## src/rtl/cpu_io_pkg.sv

```systemverilog
// Shared sizing for the CPU input-port / interrupt peripheral, plus a channel-slice helper.
package cpu_io_pkg;

   localparam int IO_WIDTH = 8;
   localparam int IO_NCH   = 4;
   localparam int IO_IDW   = $clog2(IO_NCH);

   // Extract channel n from a packed bus of IO_NCH channels of IO_WIDTH bits
   function automatic logic [IO_WIDTH-1:0] io_chan(input logic [IO_NCH*IO_WIDTH-1:0] bus,
                                                   input int n);
      return bus[n*IO_WIDTH +: IO_WIDTH];
   endfunction

endpackage

```

## src/rtl/io_sync_edge.sv

```systemverilog
// One channel of input synchronisation: a SYNC_STAGES-deep flop chain followed by a
// prev register, flagging any difference between the synced value and the previous one.
module io_sync_edge
   import cpu_io_pkg::*;
#(
   parameter int WIDTH       = IO_WIDTH,
   parameter int SYNC_STAGES = 2
) (
   input  logic             clk,
   input  logic             reset,
   input  logic [WIDTH-1:0] d,
   output logic [WIDTH-1:0] q,
   output logic             change
);

   logic [WIDTH-1:0] sync_p [SYNC_STAGES];
   logic [WIDTH-1:0] prev_p;

   // Synchroniser chain and previous-value register, both cleared asynchronously
   always_ff @(posedge clk or negedge reset) begin
      if (!reset) begin
         for (int i = 0; i < SYNC_STAGES; i++) sync_p[i] <= '0;
         prev_p <= '0;
      end else begin
         sync_p[0] <= d;
         for (int i = 1; i < SYNC_STAGES; i++) sync_p[i] <= sync_p[i-1];
         // prev tracks unconditionally so a re-enabled channel never fires on stale data
         prev_p <= sync_p[SYNC_STAGES-1];
      end
   end

   assign q      = sync_p[SYNC_STAGES-1];
   assign change = (sync_p[SYNC_STAGES-1] != prev_p);

endmodule

```

## src/rtl/io_irq_ctrl.sv

```systemverilog
// Input-side peripheral: synchronises NCH external ports, captures changed values for the
// CPU and raises a fixed-priority one-hot interrupt, cleared by an explicit acknowledge.
module io_irq_ctrl
   import cpu_io_pkg::*;
#(
   parameter  int WIDTH       = IO_WIDTH,
   parameter  int NCH         = IO_NCH,
   parameter  int SYNC_STAGES = 2,
   localparam int IDW         = (NCH > 1) ? $clog2(NCH) : 1
) (
   input  logic                 clk,
   input  logic                 reset,
   input  logic [NCH*WIDTH-1:0] ext_in,
   input  logic [NCH-1:0]       en,
   input  logic                 ack,
   input  logic [IDW-1:0]       ack_id,
   output logic [NCH*WIDTH-1:0] cpu_in,
   output logic [NCH-1:0]       ie,
   output logic                 irq_any,
   output logic [IDW-1:0]       irq_id,
   output logic [NCH-1:0]       overrun
);

   logic [WIDTH-1:0] sync_val [NCH];
   logic [NCH-1:0]   raw_chg;
   logic [NCH-1:0]   chg;
   logic [NCH-1:0]   ack_hit;
   logic [NCH-1:0]   pending;
   logic [NCH-1:0]   req;
   logic [NCH-1:0]   ie_nxt;
   logic [IDW-1:0]   id_nxt;

   for (genvar g = 0; g < NCH; g++) begin : g_ch
      io_sync_edge #(
         .WIDTH       (WIDTH),
         .SYNC_STAGES (SYNC_STAGES)
      ) u_sync (
         .clk    (clk),
         .reset  (reset),
         .d      (ext_in[g*WIDTH +: WIDTH]),
         .q      (sync_val[g]),
         .change (raw_chg[g])
      );

      assign chg[g] = raw_chg[g] & en[g];
      // Only an ack naming a pending channel does anything; out-of-range ids match nothing
      assign ack_hit[g] = ack && (ack_id == IDW'(g)) && pending[g];
   end

   // Capture changed values and maintain pending/overrun flags; a change beats a same-edge ack
   always_ff @(posedge clk or negedge reset) begin
      if (!reset) begin
         cpu_in  <= '0;
         pending <= '0;
         overrun <= '0;
      end else begin
         for (int n = 0; n < NCH; n++) begin
            if (chg[n]) begin
               cpu_in[n*WIDTH +: WIDTH] <= sync_val[n];
               pending[n]               <= 1'b1;
               overrun[n]               <= ack_hit[n] ? 1'b0 : (overrun[n] | pending[n]);
            end else if (ack_hit[n]) begin
               pending[n] <= 1'b0;
               overrun[n] <= 1'b0;
            end
         end
      end
   end

   assign req = pending & en;

   // Fixed-priority encoder: lowest-index enabled pending channel wins
   always_comb begin
      ie_nxt = '0;
      id_nxt = '0;
      for (int n = NCH - 1; n >= 0; n--) begin
         if (req[n]) begin
            ie_nxt    = '0;
            ie_nxt[n] = 1'b1;
            id_nxt    = IDW'(n);
         end
      end
   end

   // Register the request together with its summary bits so they always agree
   always_ff @(posedge clk or negedge reset) begin
      if (!reset) begin
         ie      <= '0;
         irq_any <= 1'b0;
         irq_id  <= '0;
      end else begin
         ie      <= ie_nxt;
         irq_any <= |ie_nxt;
         irq_id  <= id_nxt;
      end
   end

endmodule

```

## config.mk

```make
export PLATFORM = ihp-sg13g2
export DESIGN_NAME = io_irq_ctrl
export DESIGN_NICKNAME = d
export VERILOG_FILES = /design/src/rtl/cpu_io_pkg.sv /design/src/rtl/io_sync_edge.sv /design/src/rtl/io_irq_ctrl.sv
export SDC_FILE = /design/constraint.sdc
export NUM_CORES = 1
export LEC_CHECK = 0
export BUFFER_PORTS_ARGS = -buffer_cell sg13g2_buf_2
export CORE_ASPECT_RATIO = 0.8
export CORE_MARGIN = 20
export CORE_UTILIZATION = 30
export DETAILED_ROUTE_END_ITERATION = 7
export PLACE_DENSITY = 0.6
export SYNTH_ARGS = -nofsm -noshare
export SYNTH_HDL_FRONTEND = slang
export SYNTH_HIERARCHICAL = 1
export SYNTH_SLANG_ARGS = --single-unit
```

## constraint.sdc

```tcl
create_clock -name clk -period 2.8 [get_ports clk]
set_input_delay 0.56 -clock clk [delete_from_list [all_inputs] [get_ports clk]]
set_output_delay 0.56 -clock clk [all_outputs]
set_load 0.01 [all_outputs]
```

# Yosys cells after proc, flatten, opt, wreduce, memory -nomap -nowiden
# Index checks and enable logic that the tools add are counted.
dict set report word_totals {
  reg_bits 143
  in_bits 41
  output_inout_bits 43
  word_cells 81
}
dict set report op_classes {
  eq_ne 7
  n_mux 24
  bitwise_logic 9
  reduce_logical 14
}
# cell count
set op_table {}
lappend op_table {{!= test 8 bit} 4}
lappend op_table {{two-way mux 1 bit} 16}
lappend op_table {{two-way mux 4 bit} 4}
lappend op_table {{logical AND 1 bit} 8}
lappend op_table {{two-way mux 2 bit} 4}
lappend op_table {{nonzero test 2 bit} 4}
lappend op_table {{AND 1 bit} 4}
lappend op_table {{AND 4 bit} 1}
lappend op_table {{equality test 2 bit (second input constant)} 2}
lappend op_table {{bitwise OR 1 bit} 4}
lappend op_table {{OR reduction 4 bit} 1}
lappend op_table {{equality test 2 x 1 -> 1 bit (second input constant)} 1}
lappend op_table {{zero test 2 bit} 1}

# Longest topological paths before layout
# Gate-level depths: netlist of the first run.
dict set report depth {
  depth_word 6
  mapped_depth 7
  mapped_depth_nobuf 6
}

# Cells and area by module
# Netlist of the first run, hierarchy kept.
# mod n_inst cells_each area_per_inst_um2 seq_area_each_um2
set by_module_without_submodules {}
lappend by_module_without_submodules {io_sync_edge 4 43 1378.9 1175.7}
lappend by_module_without_submodules {io_irq_ctrl 1 125 3340.2 2302.5}

# Worst setup path after synthesis of the first run
# No wires, ideal clock.
dict set report synth_path {
  path_type {input to register}
  start {input port en[3]}
  end {register cpu_in[24]}
  setup_ns 0.122
  arrival_ns 0.879
  required_ns 2.678
  path_slack_ns 1.800
  path_stages 3
  path_buffers 1
  path_cell_list {and2_1 buf_8 mux2_1}
}
dict set report synth_via {
  elab_chain_len 1
}
# item line_no
set synth_lines {}
lappend synth_lines {{start, declared} io_irq_ctrl.sv:14} ;# input logic [NCH-1:0] en,
lappend synth_lines {{AND 1 bit} io_irq_ctrl.sv:45} ;# assign chg[g] = raw_chg[g] & en[g];
lappend synth_lines {{end signal, assigned by index} io_irq_ctrl.sv:59} ;# cpu_in[n*WIDTH +: WIDTH] <= sync_val[n];
lappend synth_lines {{end, declared} io_irq_ctrl.sv:17} ;# output logic [NCH*WIDTH-1:0] cpu_in,
# Every way passes these cells.
# A chain may end at the register's enable or synchronous reset.

# Final worst setup path of the first run
dict set report layout_path {
  start {register g_ch[0].u_sync.sync_p (netlist bit g_ch[0].u_sync/q[2])}
  end {register cpu_in[4]}
}
dict set report layout_via {
  elab_chain_len 2
}
# item line_no
set layout_lines {}
lappend layout_lines {{start, declared} io_sync_edge.sv:16} ;# logic [WIDTH-1:0] sync_p [SYNC_STAGES];
lappend layout_lines {{!= test 8 bit} io_sync_edge.sv:33} ;# assign change = (sync_p[SYNC_STAGES-1] != prev_p);
lappend layout_lines {{net raw_chg[0]} io_irq_ctrl.sv:25} ;# logic [NCH-1:0] raw_chg;
lappend layout_lines {{AND 1 bit} io_irq_ctrl.sv:45}
# The timed path passes the listed nets, and every way through them passes these cells.

==> flow_metrics.py, run 1 <==
metrics = {
    "yosys": {
        "yosysTopAreaCell": "dfrbpq_1",
        "synth_ff_type": "dfrbpq_1",
        "ys_seq_area_frac": 0.791,
        "synthDistinctLibCells": 24,
        "synth.avg_cell_area_um2": 29.8,
        "post-synth-top-count-cell": "dfrbpq_1",
        "synth_common_cells": "dfrbpq_1 (143), buf_1 (32), mux2_1 (32), xor2_1 (32), nand2_1 (10)",
        "synth_nets": 338,
        "synth_top_area_share": 0.791,
        "ys_top_cells_by_area": "dfrbpq_1 (79%), mux2_1 (6.6%), xor2_1 (5.2%)",
        "syn_inst": 297,
        "ys.warnings.count": 7,
        "syn-cell-area_um2": 8860,
        "ys_seq_elements": 143,
    },
    "clock_network": {
        "holdBufCountCts": 0,
        "cts_tree": "built",
        "root_buffer": "buf_8",
        "cts_resized": 0,
        "clockBufferDepth": 3,
        "cts_sinks": 143,
        "path_clk_slew_ps": 20,
        "cts_buffers": 49,
        "insertion_delay_ps": 370,
        "cts_setup_buffers": 0,
        "htreeDepth": 5,
    },
    "run": {
        "maxCapViolations": 0,
    },
    "worst_setup_path": {
        "cp_slowest_cell": "nor4_1",
        "r2r-start": "g_ch[0].u_sync/q[2]",
        "required_ps": 3040,
        "r2r_end": "cpu_in[4]",
        "path_class": "flop to flop",
        "critPathTopFamily": "simple AND/OR/NAND/NOR gates",
        "cp-start-kind": "flop",
        "path_buf_inv": 1,
        "critPathArrivalTime_ps": 1540,
        "max_stage_delay_ps": 250,
        "rr_worst_depth": 6,
        "endpoint_kind": "flop",
        "path_cells": "xor2_1, nor4_1, nand2_1, nand2_2, buf_1, mux2_1",
        "rrSetupSlack_ps": 1500,
        "critical_path.max_fanout": 5,
    },
    "cells_and_area": {
        "fin_nets": 463,
        "diodes": 0,
        "drive_above_1_share": 0.313,
        "syn_to_final_growth_pct": 25.0,
        "post-route-util": 0.392,
    },
    "floorplanning": {
        "fp.dieArea_um2": 45000,
        "die_h_um": 194,
        "io_pins": 84,
        "rows": 39,
        "core_region_area_um2": 28200,
        "taps": 0,
        "start_util": 0.314,
        "die_w_um": 232,
    },
    "outcome": {
        "status": "complete, but fails checks",
        "violations": "max-fanout violations",
    },
    "global_route": {
        "antenna_found_initial": 0,
        "grt-ovfl-total": 0,
        "use_metal4": 0,
        "busiest_layer": "Metal2",
        "grtUsageTotal": 0.0423,
        "grt_max_degree": 17,
        "grt.metal3_usage": 0.0760,
        "grt_pass1_wl_mm": 20.7,
        "grt_pass1_vias": 2918,
        "grt_util_metal2": 0.0954,
    },
    "pwr": {
        "power_density_nw_per_um2": 494,
        "peakVddDrop_mv": 6.50,
        "power.leakage_nw": 1170,
    },
    "routing": {
        "dr.first_iter.drc_count": 64,
        "drc": 0,
        "avgRoutedWirePerCell_um": 30.7,
        "finalWirelength_mm": 13.3,
        "ant_nets": 0,
        "num_vias": 2456,
        "viasPerCell": 5.65,
        "drt_first_pass_iters": 4,
    },
    "sta": {
        "period_minus_slack_ps": 1300,
        "period_share": 0.464,
        "hold_viol_final": 0,
        "relSlewSlack": 0.899,
        "setup_tns_ps": 0,
        "fmax_mhz": 770,
        "drv_slew": 0,
        "fanout_violations": 1,
        "setup_viol": 0,
        "worstMarginPinSlew_ps": 253,
        "rsz0062_at_grt": "no",
        "clock_skew_ps": 5.48,
    },
    "worst_hold_path": {
        "min_path_cells": 0,
        "hp-class": "flop to flop",
        "min_to": "g_ch[3].u_sync/q[2]",
        "worstHoldStart": "g_ch[3].u_sync/sync_p[10]",
    },
    "place": {
        "gp_congestion": 0.513,
        "dpl.hpwl_mm": 9.79,
        "port_buffers": 83,
    },
}
[kinds of logic (layout without fill, tap and decap cells)]
logic type	count (synthesis)	count (layout)	synth area share
muxes	32	32	0.0656
and+or+nand+nor	36	36	0.0375
AOI/OAI and AO/OA	12	12	0.0139
buffers and inverters	42	180	0.0395
DFF	143	143	0.791
xor gates and xnor gates	32	32	0.0524
[stage by stage]
| stage | instances | instance area, um^2 | hold slack [ps] | worst slack (ps) | power (W) |
|---|---|---|---|---|---|
| final | 435 | 11100 | 186 | 1500 | 0.00547 |
| after detailed placement | 371 | 9490 | 184 | 1220 | 0.00309 |
| after floorplan | 297 | 8860 | 184 | 1800 | 0.00298 |
| after global routing | 435 | 11100 | 190 | 1380 | 0.00565 |
| after global placement | 371 | 9490 | 185 | 1270 | 0.00309 |
| after CTS | 435 | 11100 | 181 | 1470 | 0.00552 |
[worst max-delay path by stage]
stage               depth (start not counted)  slack, ps         end                 from
floorplan                                   3       1800  cpu_in[24]                en[3]
global placement                            4       1270   cpu_in[7]                reset
detailed placement                          4       1220  cpu_in[19]                reset
CTS                                         6       1470   cpu_in[4]  g_ch[0].u_sync/q[2]
global route                                6       1380  cpu_in[19]  g_ch[2].u_sync/q[5]
finish                                      6       1500   cpu_in[4]  g_ch[0].u_sync/q[2]
[flip-flops by register name (all words and copies together), names as in the netlist]
signal / cells
irq_any: 1
g_ch.u_sync/prev_p: 32
g_ch.u_sync/sync_p: 32
pending: 4
overrun: 4
ie: 4
cpu_in: 32
irq_id: 2
g_ch.u_sync/q: 32
[layer usage]
metal | up-vias | routed length, um | part of all wire
Metal5 | - | 0 | 0
Metal3 | 4 | 6560 | 0.49
Metal4 | 0 | 12 | 0.00090
Metal1 | 1343 | - | -
Metal2 | 1109 | 6770 | 0.51
[final cells by class]
class                      count  area (um^2)
timing repair buffer         110          949
clock buffer                  49         1500
inverter                       6         32.7
fill                        1647        17200
multi-input combinational    112         1500
clock inverter                15         81.6
sequential                   143         7010
[cells in the final DEF, fill, tap and decap left out]
master and n:
dfrbpq_1 143, buf_2 83, buf_8 33, mux2_1 32, xor2_1 32, buf_1 27
inv_1 21, buf_16 16, nand2_1 10, nor4_1 8, a21oi_1 4, nand3_1 4
a22oi_1 3, and2_1 3, nor2_1 3, o21ai_1 3, nor2b_1 2, and4_1 1
nand2b_1 1, nand2_2 1, and2_2 1, nor2b_2 1, a21oi_2 1, nand4_1 1
a21o_1 1
[report_power, final]
part | internal (W) | switching, W
Clock | 0.00171 | 0.000700
Sequential | 0.00283 | 0.0000410
Combinational | 0.0000997 | 0.0000921
Total | 0.00464 | 0.000833
(Power assumes the default switching activity.)
==> inputs of run 2 (changes only) <==
--- a/config.mk
+++ b/config.mk
@@ -10,7 +10,7 @@
 export CORE_MARGIN = 20
 export CORE_UTILIZATION = 30
 export DETAILED_ROUTE_END_ITERATION = 7
-export PLACE_DENSITY = 0.6
+export PLACE_DENSITY = 0.62
 export SYNTH_ARGS = -nofsm -noshare
 export SYNTH_HDL_FRONTEND = slang
 export SYNTH_HIERARCHICAL = 1
==> constraint.sdc (replaced) <==
create_clock -name clk -period 1.1 [get_ports clk]
set_input_delay 0.22 -clock clk [delete_from_list [all_inputs] [get_ports clk]]
set_output_delay 0.22 -clock clk [all_outputs]
set_load 0.01 [all_outputs]
==> run 2 against run 1 <==
  * The run still ends with max-fanout violations unresolved
  * Sequential share of layout area decreased by 4.8 points
  * Power grew to 2.6 times the previous value
  * Final area increased by 8.1%
  * Setup slack got worse by 1500 ps
  * Critical path depth unchanged
  * Sequential power rose to 2.6 times the previous value
  * Maximum frequency rose by 23%
  * Clock skew increased by 4.2 ps
  * Via count up 7.1%
  * Critical endpoint is now cpu_in[22]
  * Largest cell class unchanged
==> flow_metrics.py, run 2 (synthesis results as in run 1) <==
metrics = {
    "sta": {
        "clock_skew_ps": 9.73,
        "drv_slew": 0,
        "hold_viol_final": 0,
        "fmax_mhz": 944,
        "period_share": 0.963,
        "fanout_violations": 1,
        "worstMarginPinSlew_ps": 247,
        "hold_slack_ps": 47.4,
        "period_minus_slack_ps": 1060,
        "setup_tns_ps": 0,
        "setup_viol": 0,
        "relSlewSlack": 0.902,
    },
    "worst_setup_path": {
        "required_ps": 1350,
        "cp-start-kind": "flop",
        "endpoint_kind": "flop",
        "path_class": "flop to flop",
        "critPathArrivalTime_ps": 1310,
        "critical_path.max_fanout": 3,
    },
    "floorplanning": {
        "io_pins": 84,
        "rows": 39,
        "die_w_um": 232,
        "fp.dieArea_um2": 45000,
        "core_region_area_um2": 28200,
        "taps": 0,
        "die_h_um": 194,
        "start_util": 0.314,
    },
    "clock_network": {
        "htreeDepth": 5,
        "path_clk_slew_ps": 20,
        "clockBufferDepth": 3,
        "cts_sinks": 143,
        "cts_buffers": 49,
        "root_buffer": "buf_8",
        "insertion_delay_ps": 370,
        "cts_tree": "built",
    },
    "pwr": {
        "peakVddDrop_mv": 12.4,
        "power.leakage_nw": 1130,
        "power_density_nw_per_um2": 1180,
    },
    "worst_hold_path": {
        "hp-class": "primary input to flop",
    },
    "routing": {
        "ant_nets": 0,
        "finalWirelength_mm": 14.7,
        "avgRoutedWirePerCell_um": 29.8,
        "viasPerCell": 5.36,
        "num_vias": 2631,
        "drt_first_pass_iters": 2,
        "dr.first_iter.drc_count": 74,
        "drc": 0,
    },
    "global_route": {
        "grt_util_metal2": 0.116,
        "grt_pass1_vias": 3087,
        "grt.metal3_usage": 0.0738,
        "busiest_layer": "Metal2",
        "grt-ovfl-total": 0,
        "grt_pass1_wl_mm": 22.7,
        "grtUsageTotal": 0.0462,
        "antenna_found_initial": 0,
        "grt_max_degree": 17,
        "use_metal4": 0,
    },
    "cells_and_area": {
        "fin_nets": 519,
        "final_common_cell": "dfrbpq_1",
        "syn_to_final_growth_pct": 35.2,
        "drive_above_1_share": 0.326,
        "layout.cells.non_filler": 491,
        "diodes": 0,
        "layout_common_cells": "dfrbpq_1 (143), buf_2 (93), buf_8 (40), buf_1 (33)",
        "fillers": 1610,
    },
    "outcome": {
        "violations": "max-fanout violations",
        "status": "complete, but fails checks",
    },
    "place": {
        "gp_congestion": 0.506,
        "dpl.hpwl_mm": 10.7,
        "port_buffers": 83,
        "numPlacedInstances": 392,
    },
    "run": {
        "maxCapViolations": 0,
    },
}
-- run 2: cell types whose count changed in the layout (fill, tap and decap cells not counted) --
cell	delta
buf_1	+6
buf_2	+10
buf_4	+1
nor4_2	+6
nor4_1	-6
buf_8	+7
dlygate4sd3_1	+32
-- run 2: path summary, 6_finish.rpt --
path | start | endpoint | slack [ps] | cells after the start
worst max-delay path | g_ch[2].u_sync/q[5] | cpu_in[22] | 40 | 6
worst max register to register | g_ch[2].u_sync/q[5] | cpu_in[22] | 40 | 6
worst min-delay path | en[3] | ie[3] | 50 | 2
min in group asynchronous | reset | g_ch[1].u_sync/sync_p[12] | 120 | 1
max in group asynchronous | reset | overrun[1] | 480 | 4
worst min register to register | g_ch[1].u_sync/sync_p[8] | g_ch[1].u_sync/q[0] | 190 | 0
-- run 2: per-layer routing --
layer / vias up / wire (um) / part of all wire
Metal1: 1456 / - / -
Metal2: 1172 / 8190 / 0.56
Metal3: 3 / 6460 / 0.44
Metal4: 0 / 5 / 0.00034
Metal5: - / 0 / 0
-- run 2: critical path, cell delays in order (launching register included) --
cell and delay, ps:
dfrbpq_1 190, xor2_1 120, nor4_2 160, nand2_1 100, nand2_1 90, buf_2 120
mux2_1 160
-- run 2: timing repair --
action,4_1_cts,5_1_grt
pin swaps,0,2
endpoints found under the setup margin,1,23
hold buffers,32,0
resized for setup,1,8
endpoints found under the hold margin,32,0
setup buffers,0,3
-- run 2: stage by stage --
| step | setup WS (ps) | power (W) | cell area [um^2] | util |
|---|---|---|---|---|
| 6_report | 40.7 | 0.0141 | 12000 | 0.424 |
| 5_1_grt | -15.4 | 0.0145 | 12000 | 0.424 |
| 4_1_cts | 0.314 | 0.0142 | 11900 | 0.421 |
| 3_5_place_dp | 2.80 | 0.00792 | 9760 | 0.346 |
| 3_3_place_gp | 28.2 | 0.00791 | 9760 | 0.346 |
| 2_1_floorplan | 153 | 0.00758 | 8860 | - |
-- run 2: where the power goes --
part / switching [W] / total, W / internal (W)
Combinational: 0.000271 / 0.000626 / 0.000355
Sequential: 0.000103 / 0.00732 / 0.00721
Clock: 0.00181 / 0.00615 / 0.00435
Total: 0.00218 / 0.0141 / 0.0119
-- run 2: area by class of cell --
class | instances | area [um^2] | share of cell area
clock buffer | 49 | 1500 | 0.126
clock inverter | 15 | 81.6 | 0.00682
inverter | 6 | 32.7 | 0.00273
multi-input combinational | 112 | 1570 | 0.131
sequential | 143 | 7010 | 0.585
timing repair buffer | 166 | 1790 | 0.149
==> inputs of run 3 (changes only) <==
--- a/config.mk
+++ b/config.mk
@@ -5,12 +5,13 @@
 export SDC_FILE = /design/constraint.sdc
 export NUM_CORES = 1
 export LEC_CHECK = 0
+export ABC_CLOCK_PERIOD_IN_PS = 1100
 export BUFFER_PORTS_ARGS = -buffer_cell sg13g2_buf_2
 export CORE_ASPECT_RATIO = 0.8
 export CORE_MARGIN = 20
 export CORE_UTILIZATION = 30
 export DETAILED_ROUTE_END_ITERATION = 7
-export PLACE_DENSITY = 0.62
+export PLACE_DENSITY = 0.53
 export SYNTH_ARGS = -nofsm -noshare
 export SYNTH_HDL_FRONTEND = slang
 export SYNTH_HIERARCHICAL = 1
==> run 3 against run 2 <==
  * The run still ends with max-fanout violations unresolved
  * Largest power group unchanged
  * Highest routed layer unchanged
  * Clock-buffer cell count stayed put
  * Core utilization is 0.42 points higher
  * Sequential cell count stayed put
  * Die area stayed put
  * Hold slack worse by 6.1 ps
==> flow_metrics.py, run 3 (synthesis results as in run 1) <==
metrics = {
    "worst_setup_path": {
        "endpoint_kind": "flop",
        "cp_common_cell": "nand2_2",
        "cp_slowest_cell": "dfrbpq_1",
        "path_cells": "xor2_1, nor4_2, nand2_2, nand2_2, buf_8, mux2_1",
        "cp-start-kind": "flop",
        "path_buf_inv": 1,
        "required_ps": 1350,
        "critical_path.max_fanout": 4,
        "r2r_end": "cpu_in[2]",
        "critPathTopFamily": "simple AND/OR/NAND/NOR gates",
        "critPathArrivalTime_ps": 1290,
        "rrSetupSlack_ps": 60,
        "rr_worst_depth": 6,
        "path_class": "flop to flop",
        "max_stage_delay_ps": 190,
        "r2r-start": "g_ch[0].u_sync/q[2]",
    },
    "routing": {
        "ant_nets": 0,
        "drt_first_pass_iters": 3,
        "avgRoutedWirePerCell_um": 28.4,
        "drc": 0,
        "dr.first_iter.drc_count": 93,
        "viasPerCell": 5.42,
        "wl_metal2_mm": 7.48,
        "num_vias": 2606,
        "wl_metal3_mm": 6.15,
        "dr_wl_metal4_um": 8,
        "finalWirelength_mm": 13.6,
    },
    "cells_and_area": {
        "syn_to_final_growth_pct": 36.6,
        "fin_nets": 509,
        "drive_above_1_share": 0.345,
        "design_area_um2": 12100,
        "layout.cells.non_filler": 481,
        "final_common_cell": "dfrbpq_1",
        "fillers": 1600,
        "diodes": 0,
        "layout_common_cells": "dfrbpq_1 (143), buf_2 (86), buf_8 (53)",
    },
    "global_route": {
        "antenna_found_initial": 0,
        "grt_pass1_vias": 2931,
        "grt-ovfl-total": 0,
        "grt_max_degree": 17,
        "grtUsageTotal": 0.0425,
        "grt_pass1_wl_mm": 21.0,
    },
    "clock_network": {
        "htreeDepth": 5,
        "cts_sinks": 143,
        "cts_buffers": 49,
        "root_buffer": "buf_8",
        "cts_tree": "built",
        "path_clk_slew_ps": 20,
        "insertion_delay_ps": 370,
        "clockBufferDepth": 3,
    },
    "run": {
        "maxCapViolations": 0,
    },
    "floorplanning": {
        "taps": 0,
        "rows": 39,
        "die_w_um": 232,
        "io_pins": 84,
        "fp.dieArea_um2": 45000,
        "start_util": 0.314,
        "core_region_area_um2": 28200,
        "die_h_um": 194,
    },
    "worst_hold_path": {
        "min_path_cells": 2,
        "worstHoldStart": "en[3]",
        "min_to": "ie[3]",
        "hp-class": "primary input to flop",
    },
    "sta": {
        "setup_viol": 0,
        "hold_viol_final": 0,
        "relSlewSlack": 0.908,
        "worstMarginPinSlew_ps": 231,
        "drv_slew": 0,
        "period_share": 0.942,
        "period_minus_slack_ps": 1040,
        "clock_skew_ps": 7.27,
        "fanout_violations": 1,
        "fin_ws_ps": 64.2,
        "fmax_mhz": 965,
        "hold_slack_ps": 41.3,
    },
    "pwr": {
        "power.leakage_nw": 1120,
        "power_density_nw_per_um2": 1170,
        "peakVddDrop_mv": 12.7,
        "total_power_w": 0.0141,
    },
    "outcome": {
        "violations": "max-fanout violations",
        "status": "complete, but fails checks",
    },
    "place": {
        "post_dp_cell_area_um2": 9910,
        "dpl.hpwl_mm": 9.79,
        "port_buffers": 83,
        "gp_congestion": 0.507,
        "pre_cts_slack_ps": 19.7,
        "numPlacedInstances": 382,
    },
}
## run 3: cell count changes in the layout (fill, tap and decap cells not counted), sizes merged
cell	delta
buf	-10
## run 3: timing repair
item                                    4_1_cts  5_1_grt
resized for setup                             1        5
pin swaps                                     0        3
hold buffers                                 32        0
endpoints found under the hold margin        32        0
setup buffers                                 0        3
endpoints found under the setup margin        8       22
## run 3: where the power goes
group	switching (W)	internal (W)	total, W
combinational	0.000258	0.000383	0.000641
sequential	0.000104	0.00722	0.00732
clock	0.00182	0.00435	0.00617
## run 3: worst max path at each step
| stage | startpoint | endpoint | slack, ps | depth (start not counted) |
|---|---|---|---|---|
| 3_5_place_dp | g_ch[0].u_sync/q[2] | cpu_in[4] | 20 | 6 |
| 6_report | g_ch[0].u_sync/q[2] | cpu_in[2] | 60 | 6 |
| 2_1_floorplan | g_ch[2].u_sync/q[7] | cpu_in[16] | 150 | 6 |
| 4_1_cts | g_ch[1].u_sync/q[7] | cpu_in[12] | 10 | 6 |
| 5_1_grt | g_ch[1].u_sync/q[5] | cpu_in[12] | -20 | 6 |
| 3_3_place_gp | g_ch[1].u_sync/q[7] | cpu_in[13] | 40 | 6 |
## run 3: layout make-up
type / instances / area (um^2) / area share
clock inverter: 15 / 81.6 / 0.00675
multi-input combinational: 112 / 1560 / 0.129
inverter: 6 / 32.7 / 0.00270
clock buffer: 49 / 1500 / 0.124
sequential: 143 / 7010 / 0.579
timing repair buffer: 156 / 1910 / 0.158
## run 3: through the flow
stage           util  setup TNS (ps)
2_1_floorplan      -               0
3_3_place_gp   0.351               0
3_5_place_dp   0.351               0
4_1_cts        0.426               0
5_1_grt        0.428           -58.1
6_report       0.428               0
## run 3: layer usage
layer	global-route usage	share of wire	vias up
Metal1	-	-	1446
Metal2	0.104	0.55	1155
Metal3	0.0698	0.45	5
Metal4	0	0.00059	0
Metal5	0	0	-
